**config.mk**
```make
export PLATFORM = asap7
export DESIGN_NAME = bit_serial_subtractor
export DESIGN_NICKNAME = d
export VERILOG_FILES = /design/src/rtl/bit_serial_subtractor_pkg.sv /design/src/rtl/bit_serial_subtractor_full_subtractor.sv /design/src/rtl/bit_serial_subtractor.sv
export SDC_FILE = /design/constraint.sdc
export NUM_CORES = 1
export LEC_CHECK = 0
export BUFFER_PORTS_ARGS = -buffer_cell BUFx2_ASAP7_75t_R
export CORE_MARGIN = 1
export CORE_UTILIZATION = 51
export CORNER = WC
export DETAILED_ROUTE_END_ITERATION = 12
export GPL_TIMING_DRIVEN = 0
export MAX_ROUTING_LAYER = M5
export PLACE_DENSITY = 0.76
export SLEW_MARGIN = 10
export SYNTH_ARGS = -nofsm -noshare
export SYNTH_HDL_FRONTEND = slang
export SYNTH_SLANG_ARGS = --single-unit
```
**constraint.sdc**
```tcl
# times in ps, capacitances in fF
create_clock -name clock -period 310 [get_ports clock]
set_clock_uncertainty 10 [all_clocks]
set_input_delay 62 -clock clock [delete_from_list [all_inputs] [get_ports clock]]
set_output_delay 62 -clock clock [all_outputs]
set_load 3 [all_outputs]
```
**src/rtl/bit_serial_subtractor_pkg.sv**
```systemverilog
// Shared types and constants for the bit-serial subtractor.
// The FSM state encoding and the default operand width live here.
package bit_serial_subtractor_pkg;

  localparam int DEFAULT_WIDTH = 4;

  typedef enum logic [1:0] {
    ST_IDLE  = 2'd0,
    ST_SHIFT = 2'd1,
    ST_DONE  = 2'd2
  } state_t;

endpackage

```
**src/rtl/bit_serial_subtractor_full_subtractor.sv**
```systemverilog
// Single-bit full subtractor cell: d = x - y - bi, bo = borrow out.
// Mirror image of the ripple adder's full adder cell.
module full_subtractor (
  input  logic x,
  input  logic y,
  input  logic bi,
  output logic d,
  output logic bo
);

  assign d  = x ^ y ^ bi;
  assign bo = (~x & y) | (~(x ^ y) & bi);

endmodule

```
**src/rtl/bit_serial_subtractor.sv**
```systemverilog
// Sequential A - B - bin, one bit per clock, LSB first, through one
// full_subtractor cell; start/done handshake with registered outputs.
module bit_serial_subtractor
  import bit_serial_subtractor_pkg::*;
#(
  parameter int WIDTH = DEFAULT_WIDTH,
  parameter int CNT_W = 3
) (
  input  logic             clock,
  input  logic             resetn,
  input  logic             start,
  input  logic [WIDTH-1:0] a,
  input  logic [WIDTH-1:0] b,
  input  logic             bin,
  output logic             busy,
  output logic             done,
  output logic [WIDTH-1:0] diff,
  output logic             bout
);

  localparam logic [CNT_W-1:0] LAST_BIT = CNT_W'(WIDTH - 1);

  state_t           state;
  logic [WIDTH-1:0] a_sh;
  logic [WIDTH-1:0] b_sh;
  logic [WIDTH-1:0] res;
  logic             brw;
  logic [CNT_W-1:0] cnt;
  logic             cell_d;
  logic             cell_bo;

  full_subtractor u_cell (
    .x  (a_sh[0]),
    .y  (b_sh[0]),
    .bi (brw),
    .d  (cell_d),
    .bo (cell_bo)
  );

  always_ff @(posedge clock or negedge resetn) begin
    if (!resetn) begin
      state <= ST_IDLE;
      busy  <= 1'b0;
      done  <= 1'b0;
      diff  <= '0;
      bout  <= 1'b0;
      a_sh  <= '0;
      b_sh  <= '0;
      res   <= '0;
      brw   <= 1'b0;
      cnt   <= '0;
    end else begin
      case (state)
        ST_IDLE: begin
          done <= 1'b0;
          if (start) begin
            a_sh  <= a;
            b_sh  <= b;
            brw   <= bin;
            cnt   <= '0;
            res   <= '0;
            busy  <= 1'b1;
            state <= ST_SHIFT;
          end
        end
        ST_SHIFT: begin
          res  <= {cell_d, res[WIDTH-1:1]};
          a_sh <= a_sh >> 1;
          b_sh <= b_sh >> 1;
          brw  <= cell_bo;
          cnt  <= cnt + 1'b1;
          // Final bit: publish the complete word so diff never shows partials.
          if (cnt == LAST_BIT) begin
            diff  <= {cell_d, res[WIDTH-1:1]};
            bout  <= cell_bo;
            busy  <= 1'b0;
            done  <= 1'b1;
            state <= ST_DONE;
          end
        end
        ST_DONE: begin
          done  <= 1'b0;
          state <= ST_IDLE;
        end
        default: begin
          busy  <= 1'b0;
          done  <= 1'b0;
          state <= ST_IDLE;
        end
      endcase
    end
  end

endmodule

```
Word-level counts from Yosys, hierarchy flattened:

Cells that the tools add are included.

* bitwise gates (word level): 8
* equality and inequality tests: 5
* add/sub/neg operators: 1
* reduce and logical (&&, ||, !) cells: 6
* multiplexer cells: 18

Operator list (number)
* $pmux W4 S2: 3
* $mux W4: 3
* $pmux W3 S2: 1
* $reduce_and A2 Y1: 3
* $mux W1: 5
* $mux W2: 2
* $ne A2 B2 Y1 const B: 2
* $pmux W2 S2: 1
* $add A3 B1 Y3 const B: 1
* $eq A3 B2 Y1 const B: 1
* $mux W3: 1
* $not A1 Y1: 3
* $pmux W1 S3: 1
* $reduce_and A3 Y1: 1
* $and A1 B1 Y1: 2
* $eq A2 B1 Y1 const B: 1
* $eq A2 B2 Y1 const B: 1
* $logic_not A2 Y1: 1
* $pmux W1 S2: 1
* $reduce_bool A2 Y1: 1
* $xor A1 B1 Y1: 2
* $or A1 B1 Y1: 1

* flip-flop bits (word level): 25
* logic and storage cells: 48

Longest topological paths before layout:

Gate-level depths: netlist of run 1.

* word-level depth: 5
* depth in mapped cells: 6
* mapped depth without buffers: 6

Hierarchy:

Synthesis of run 1 repeated with hierarchy kept, for this count alone.

* cells, all modules: 118
* area, all modules: 17.802 µm²

By module, submodules not included
* bit_serial_subtractor: instances 1, cells an instance 115, sequential area each 9.098 µm², area each 17.452 µm²
* full_subtractor: instances 1, cells an instance 3, sequential area each 0.000 µm², area each 0.350 µm²

Worst setup path before layout of run 1:

OpenSTA, ideal clock, no wires.

* path kind: reg2reg
* start point: reg state[0]
* end point: reg b_sh[0]
* clock period less this slack: 335.1 ps
* stages on the path, launching flop included: 5
* required time: 262.9 ps
* buffers on the path: 1
* data arrival time: 288.0 ps
* slack: -25.1 ps
* cells stage by stage: DFFASRHQNx1 > BUFx2 > OR3x1 > OA211x2 > AOI21x1

* longest elaborated chain between the ends: 3
* elaborated cells on any way between the ends: 6
* those cells by class: eq/ne: 2; mux: 1; reduce/logical: 3

Ends and longest elaborated chain
* start: declaration: line bit_serial_subtractor.sv:23 `state_t state;`
* start signal: assignment: line bit_serial_subtractor.sv:42 `state <= ST_IDLE;`
* start signal: assignment: line bit_serial_subtractor.sv:63 `state <= ST_SHIFT;`
* start signal: assignment: line bit_serial_subtractor.sv:78 `state <= ST_DONE;`
* $eq A2 B1 Y1 / $logic_not A2 Y1 (equally long branches): line bit_serial_subtractor.sv:53 `case (state)`
* $reduce_bool A2 Y1 (no line) / $ne A2 B2 Y1 (equally long branches)
* $reduce_and A2 Y1 (no line)
* end signal: assignment: line bit_serial_subtractor.sv:69 `b_sh <= b_sh >> 1;`
* end: declaration: line bit_serial_subtractor.sv:25 `logic [WIDTH-1:0] b_sh;`

Several ways; a longest one is shown, not always the timed one.
A chain may end at the register's enable or synchronous reset.

Final worst setup path of run 1:

* start point: reg state[0]
* end point: reg a_sh[0]

* longest elaborated chain between the ends: 3
* elaborated cells on any way between the ends: 6
* those cells by class: eq/ne: 2; mux: 1; reduce/logical: 3

Ends and longest elaborated chain
* $eq A2 B1 Y1 / $logic_not A2 Y1 (equally long branches): line bit_serial_subtractor.sv:53
* $reduce_bool A2 Y1 (no line) / $ne A2 B2 Y1 (equally long branches)
* $reduce_and A2 Y1 (no line)
* end signal: assignment: line bit_serial_subtractor.sv:68 `a_sh <= a_sh >> 1;`
* end: declaration: line bit_serial_subtractor.sv:24 `logic [WIDTH-1:0] a_sh;`

Several ways; a longest one is shown, not always the timed one.

==> results of run 1 <==
-- routing by layer --
layer | GRT usage | routed length (um) | up-vias
M2 | 0.142 | 112 | 699
M5 | 0.0221 | 9 | 0
M6 | - | 0 | 0
M3 | 0.169 | 189 | 67
M1 | - | - | 484
M4 | 0.0179 | 23 | 12
M7 | - | 0 | -
-- logic make-up after synthesis --
kind of cell,Yosys count,share of synthesized area
AO/OA/AOI/OAI,36,0.235
adder cells (fa/ha/maj),1,0.0115
buffers and inverters,31,0.116
flip-flops,24,0.512
other,1,0.00246
AND/OR/NAND/NOR,22,0.124
-- sequential cells by signal, indices dropped and copies added, names as in the netlist --
register,count
a_sh,4
b_sh,4
bout,1
brw,1
busy,1
cnt,3
diff,4
done,1
res,3
state,2
-- layout make-up --
cell class,instances,area (um2),share of cell area
Buffer,4,0.612,0.0261
Clock buffer,3,0.219,0.00933
Timing Repair Buffer,41,3.15,0.134
Sequential cell,24,9.10,0.388
Inverter,25,1.37,0.0585
Tie cell,24,1.05,0.0448
Tap cell,42,1.22,0.0522
Multi-Input combinational cell,59,6.63,0.283
Timing Repair inverter,1,0.0875,0.00373
-- cell usage after synthesis, drive strengths merged --
cell | count | share of area
OA21 | 7 | 0.040
OA211 | 6 | 0.039
AO32 | 2 | 0.013
FA | 1 | 0.011
AOI21 | 7 | 0.046
NOR2 | 1 | 0.0049
AND3 | 2 | 0.0098
OR3 | 6 | 0.030
NAND2 | 6 | 0.036
OAI22 | 4 | 0.033
AND2 | 3 | 0.018
BUF | 6 | 0.044
DFFASRHQN | 24 | 0.51
OR2 | 3 | 0.020
AO22 | 5 | 0.037
INV | 25 | 0.071
OR4 | 1 | 0.0057
TIEHI | 1 | 0.0025
AO21 | 5 | 0.026
-- critical path, delay by kind of cell, from the launching register on --
| kind | cells | cell delay [ps] |
|---|---|---|
| DFF | 1 | 130 |
| AOI/OAI and AO/OA | 2 | 78 |
| buffers and inverters | 1 | 48 |
| and+or+nand+nor | 1 | 43 |
-- power by group --
| part | switching, mW | leakage, nW | internal (mW) |
|---|---|---|---|
| combinational | 0.115 | 167 | 0.135 |
| clock | 0.0204 | 2.83 | 0.00788 |
| sequential | 0.0225 | 55.9 | 0.118 |
| total | 0.158 | 226 | 0.261 |
-- path summary, 6_finish.rpt --
| kind | from | end | slack [ps] | cells after the start |
|---|---|---|---|---|
| worst min register to register | a_sh[2] | a_sh[2] | 71 | 1 |
| worst max-delay path | state[0] | a_sh[0] | -29 | 4 |
| max in group asynchronous | resetn | a_sh[0] | 227 | 2 |
| worst min-delay path | resetn | diff[0] | 18 | 2 |
| worst max register to register | state[0] | a_sh[0] | -29 | 4 |
| min in group clock | bin | brw | 27 | 3 |
-- timing repair --
action | 4_1_cts | 5_1_grt
pin swaps | 10 | 3
hold buffers | 1 | 0
gates resized for setup | 4 | 9
gates cloned | 2 | 0
setup endpoints to repair | 16 | 25
setup buffers | 17 | 4
endpoints found under the hold margin | 24 | 0
-- metrics by stage --
step / setup WS [ps] / cell area (um2) / instances / utilization / setup TNS, ps
global placement: -29.3 / 21.4 / 198 / 0.646 / -327
detailed placement: -33.7 / 21.4 / 198 / 0.646 / -381
global route: -31.1 / 23.4 / 223 / 0.709 / -344
CTS: -22.5 / 23.0 / 219 / 0.696 / -189
finish: -28.8 / 23.4 / 223 / 0.709 / -243
floorplan: -14.9 / 18.8 / 138 / - / -139
==> summary by stage, run 1 <==
STA
The number of endpoints failing setup at the final stage is 16. For the finished layout, the period the worst path requires is approximately 340 ps. Setup repair after global routing could not meet its margin everywhere. Setup slack on the critical path of the routed design comes to -28.8 ps. The relative slew slack is 0.485.

The transition time at the pin with the least slew margin is 165 ps. The fmax is between 2 and 3 GHz. The number of slew-limit violations in the final report is 0. The hold slack is around 18 ps. The final hold violation count is 0. Of the available clock period, the critical path in the final layout requires 1.09.

CTS
The H-tree depth reported by CTS is 1. In this run the deepest clock path goes through 2 buffers. The clock input transition at the sequential cells of the worst setup and hold paths is 61 ps. Clock latency on the worst-skew pair, taken at its later pin, is 72 ps. The clock sink total is 24. The total clock buffers created by CTS is 3.

CTS placed an instance of BUFx2_ASAP7_75t_R at the clock tree root. The TritonCTS clock tree is built.

Status
The checks that failed: setup timing. The flow ran to the end, but the final reports show violations.

Die
The site row count is 21. The standard cell core area is about 33 um2. The I/O pin count is 19. Measured along the y axis, the die boundary spans 7.90 um. The starting density of the core is 0.537.

The floorplan step defined a die boundary enclosing approximately 62 um2. The width of the die is between 7 and 8 um.

Finish
The leading cell type in the layout, fill and taps excluded is BUFx2_ASAP7_75t_R. The number of inserted filler cells in the final layout is about 180. Compared with the post-synthesis result, the final layout area differs by 31.9%. The total inserted antenna cells is 0.

The final net count is roughly 200. The proportion of layout cells with a drive suffix above 1 is 0.431. Leaving out fill and tap cells, the most frequent cells in the layout are 35 x BUFx2_ASAP7_75t_R, 24 x DFFASRHQNx1_ASAP7_75t_R, 24 x TIEHIx1_ASAP7_75t_R.

Routing
The number of optimization iterations in the first detailed-route pass is 2. In the routed design, unresolved DRC markers number 0. The DRC marker count from the first detailed-route iteration is 30. The final route contains between 1000 and 1500 vias. Dividing the detail-routed wire length by the instance count gives 1.51 um. The count of nets left with antenna violations once routing finished came out at 0.

The total wire length after detailed routing is between 300 and 400 um. Using the TritonRoute via totals, the vias-per-cell ratio works out to 5.66.

Critical path
The required time of the critical path is about 340 ps. The largest single stage delay on the critical path is ~130 ps. Data arrives at the worst endpoint at 372 ps. The startpoint type of the worst setup path is a flop.

The critical path in this run is classified as reg2reg. STA classifies the critical path endpoint as a flop. The signal on the critical path passes through BUFx3, OR3x1, OA211x2, AOI21x1. Among all stages on the critical path, the largest delay is contributed by DFFASRHQNx1_ASAP7_75t_R. Along the worst path, the maximum fanout reaches 3.

Logic synthesis
Counting flops and latches in the post-synthesis netlist gives 24. The gate count after technology mapping is 115. For this run, the number of Yosys warnings is 1.

Of the synthesized area, sequential elements account for 0.512. The area of the mapped netlist is about 18 um2. After synthesis, the mean cell area works out to 0.155 um2. The netlist uses 29 different library cells.

Hold path
The path class of the tightest hold or removal check is in2async.

Pwr
For this design the ratio of total power to cell area is approximately 18000 mW/mm2. The analysis attributes to cell leakage a power of approximately 230 nW. IR analysis of the VDD net gives a maximum drop of about 12 mV.

The total power consumption of the routed design is ~0.42 mW.

Global routing
The via count of the first global-routing pass is ~1200. The wire length of the first global-routing pass is approximately 560 um. After global routing the overflow that remains totals 0. Across every metal layer, demand over resource in global routing totals 0.0951. The pin count of the biggest net entering global routing is 25.

Place
The half-perimeter wire length of the detailed placement result is around 230 um. The total of buffers placed on input and output ports is 18. The final estimated routing congestion in global placement is between 0.5 and 0.6.

Job
The tool flagged a number of max-cap violations equal to 0.
No activity file was read; power rests on OpenSTA's default activity.
==> run 2: changes to the inputs <==
RECOVER_POWER = 100   (was unset)
==> run 2 against run 1 <==
  * Critical path depth stayed put
  * Count of clock-buffer cells in the layout unchanged
  * The run still ends with setup timing unresolved
  * First-iteration DRC count decreased by 3.3%
  * Clock power barely moved
  * Critical path type unchanged
  * Fmax grew 0.30%
  * Largest cell class unchanged
  * Sequential share of layout area grew 0.097 points
  * Cell area fell by 0.25%
  * Register-to-register slack barely moved
==> summary by stage, run 2 (synthesis results as in run 1) <==
Global routing
The aggregate global-route resource usage is 0.0951 (unchanged). The pin count of the biggest net entering global routing was 25 (unchanged). The via count of the first global-routing pass is 1225 (unchanged). The global-route congestion overflow total was 0 (unchanged). The wire length of the first global-routing pass is 557 um (unchanged).

STA
The final period utilization came to 1.09 (about the same). Unrepaired setup endpoints after global routing: yes (unchanged). The number of endpoints failing setup at the final stage is 17 (was 16). The hold slack came to 18.1 ps (was 18.0 ps). The transition time at the pin with the least slew margin was 164 ps (was 165 ps). The fmax is 2.96 GHz (was 2.95 GHz). The number of slew-limit violations in the final report is 0 (unchanged). The final worst-path setup slack is -27.8 ps (was -28.8 ps). The relative slew slack is 0.488 (was 0.485).

The time the worst path needs with I/O delays and setup was 338 ps (was 339 ps). The final hold violation count is 0 (unchanged).

Finish
The proportion of layout cells with a drive suffix above 1 is 0.431 (unchanged). The area growth from synthesis to final layout came to 31.6% (was 31.9%). The area used by multi-input combinational logic is 6.58 um2 (was 6.63 um2). The total area of sequential cells came to 9.10 um2 (unchanged).

The leading cell type in the layout, fill and taps excluded was BUFx2_ASAP7_75t_R (unchanged). The area of all placed cells without fillers was 23.4 um2 (about the same). Most frequent cells in the layout: 35 x BUFx2_ASAP7_75t_R, 24 x DFFASRHQNx1_ASAP7_75t_R, 24 x TIEHIx1_ASAP7_75t_R (unchanged). Registers with the most flip-flops: a_sh x4, b_sh x4, diff x4 (unchanged).

The total inserted antenna cells is 0 (unchanged). The final net count came to 196 (unchanged). The number of inserted filler cells in the final layout is 182 (was 181).

Status
Run status: complete, but fails checks (unchanged). Violations in the final reports: setup timing (unchanged).

Critical path
The startpoint type of the worst setup path is a flop (unchanged). The worst setup path category is reg2reg (unchanged). The terminus of the critical flop-to-flop path is a_sh[0] (unchanged). The arrival time at the worst endpoint is 370 ps (was 372 ps). The largest fanout on the critical path is 3 (unchanged). The number of cell instances on the worst register-to-register path is 4 (unchanged). The largest stage delay on the critical path came to 129 ps (was 130 ps). The startpoint of the lowest-slack register-to-register path is state[0] (unchanged). The standard cell with the maximum stage delay on the critical path is DFFASRHQNx1_ASAP7_75t_R (unchanged). The sort of element at the end of the critical path is a flop (unchanged). Critical-path cell list: BUFx3, OR3x1, OA211x2, AOI21x1 (unchanged).

The flop-to-flop setup slack came to -28 ps (was -29 ps). The required time of the critical path is 343 ps (about the same).

Die
The starting density of the core was 0.537 (unchanged). The I/O pin count is 19 (unchanged). The standard cell core area is 33.1 um2 (unchanged). The floorplan die area is 62.5 um2 (unchanged). The width of the die was 7.90 um (unchanged).

The site row count is 21 (unchanged). The overall die height came to 7.90 um (unchanged).

CTS
The clock latency of the later-clocked register in the worst-skew pair came to 72 ps (about the same). The TritonCTS clock tree is built (unchanged). The clock sink total is 24 (unchanged).

The clock input transition at the sequential cells of the worst setup and hold paths was 60 ps (was 61 ps). The total clock buffers created by CTS was 3 (unchanged). The H-tree depth reported by CTS came to 1 (unchanged). The cell at the root of the clock tree is BUFx2_ASAP7_75t_R (unchanged). The maximum clock path buffer count is 2 (unchanged).

Routing
The residual antenna-violating net count after detailed routing is 0 (unchanged). The detailed-route via count came to 1250 (was 1262). The amount of wire on M4 after detailed routing is 21 um (was 23 um). The total routed wire length on the M2 layer is 113 um (was 112 um). The detailed-route vias per instance was 5.61 (was 5.66).

The uppermost layer routed is M5 (unchanged). The DRC marker count from the first detailed-route iteration is 29 (was 30). The length of routed M3 wiring is 187 um (was 189 um).

The average wire per standard cell is 1.49 um (was 1.51 um). The total wire length after detailed routing is 333 um (was 336 um). The number of design rule violations left after detail routing is 0 (unchanged). The number of optimization iterations in the first detailed-route pass was 2 (unchanged).

Place
The instance area after placement is 21.4 um2 (unchanged). The half-perimeter wire length of the detailed placement result is 233 um (unchanged). The final estimated routing congestion in global placement is 0.507 (unchanged). The total of buffers placed on input and output ports is 18 (unchanged).

Job
The max-cap check violation count is 0 (unchanged).

Hold path
The worst hold path class is in2async (unchanged).

Pwr
The leakage power summed over all cells is 225 nW (was 226 nW). The combinational power share came to 0.596 (was 0.597). The total internal power is 0.261 mW (about the same). The power density over the cells is 17900 mW/mm2 (about the same). The clock network power share was 0.067 (about the same). The net switching fraction of the power was 0.376 (about the same).

The switching power total is 0.157 mW (was 0.158 mW). The maximum vdd ir drop is 11.8 mV (about the same). The register share of total power was 0.336 (about the same).
-- run 2: cell count changes in the layout (fill, tap and decap cells not counted) --
cell,change
AND2x2_ASAP7_75t_R,+1
AND2x4_ASAP7_75t_R,-1
-- run 2: power by group through the flow --
stage          logic (mW)  registers (mW)  clock network [mW]
2_1_floorplan       0.180           0.143                   0
3_3_place_gp        0.205           0.146                   0
3_5_place_dp        0.210           0.146                   0
4_1_cts             0.239           0.141              0.0285
5_1_grt             0.262           0.143              0.0302
6_report            0.250           0.141              0.0281
-- run 2: critical path, delay by kind of cell, from the launching register on --
family	cells	cell delay (ps)
buf+inv	1	47
flops	1	129
simple gates	1	43
compound gates	2	78
-- run 2: layout make-up --
cell class,instances,share of cell area
well taps,42,0.0524
repair buffers,41,0.135
inverters,25,0.0586
multi-input cells,59,0.281
tie cells,24,0.0449
plain buffers,4,0.0262
flip-flops and latches,24,0.389
clock buffers,3,0.00935
repair inverters,1,0.00374
-- run 2: per-stage QoR --
stage / worst slack [ps] / instances / power, mW / setup TNS (ps) / utilization
floorplan: -14.9 / 138 / 0.323 / -139 / -
global placement: -29.3 / 198 / 0.351 / -327 / 0.646
detailed placement: -33.7 / 198 / 0.357 / -381 / 0.646
CTS: -22.5 / 219 / 0.408 / -189 / 0.696
global route: -31.1 / 223 / 0.435 / -347 / 0.707
finish: -27.8 / 223 / 0.418 / -233 / 0.707
-- run 2: timing repair --
action	CTS	global route
hold buffers	1	0
pin swaps	10	3
gates resized for setup	4	9
gates cloned	2	0
endpoints found under the hold margin	24	0
endpoints found under the setup margin	16	25
setup buffers	17	4
-- run 2: worst max path at each step --
stage                     slack, ps  cells after the start      from       to
final                           -28                      4  state[0]  a_sh[0]
after global routing            -31                      5       brw  diff[3]
after CTS                       -23                      4  state[0]  a_sh[0]
after detailed placement        -34                      4  state[0]  b_sh[0]
after global placement          -29                      5  state[0]  b_sh[2]
after floorplan                 -15                      5  state[0]  b_sh[0]
-- run 2: routing by layer --
metal,up-vias,global-route usage
M1,484,-
M2,689,0.142
M3,63,0.169
M4,14,0.0179
M5,0,0.0221
M6,0,-
M7,-,-
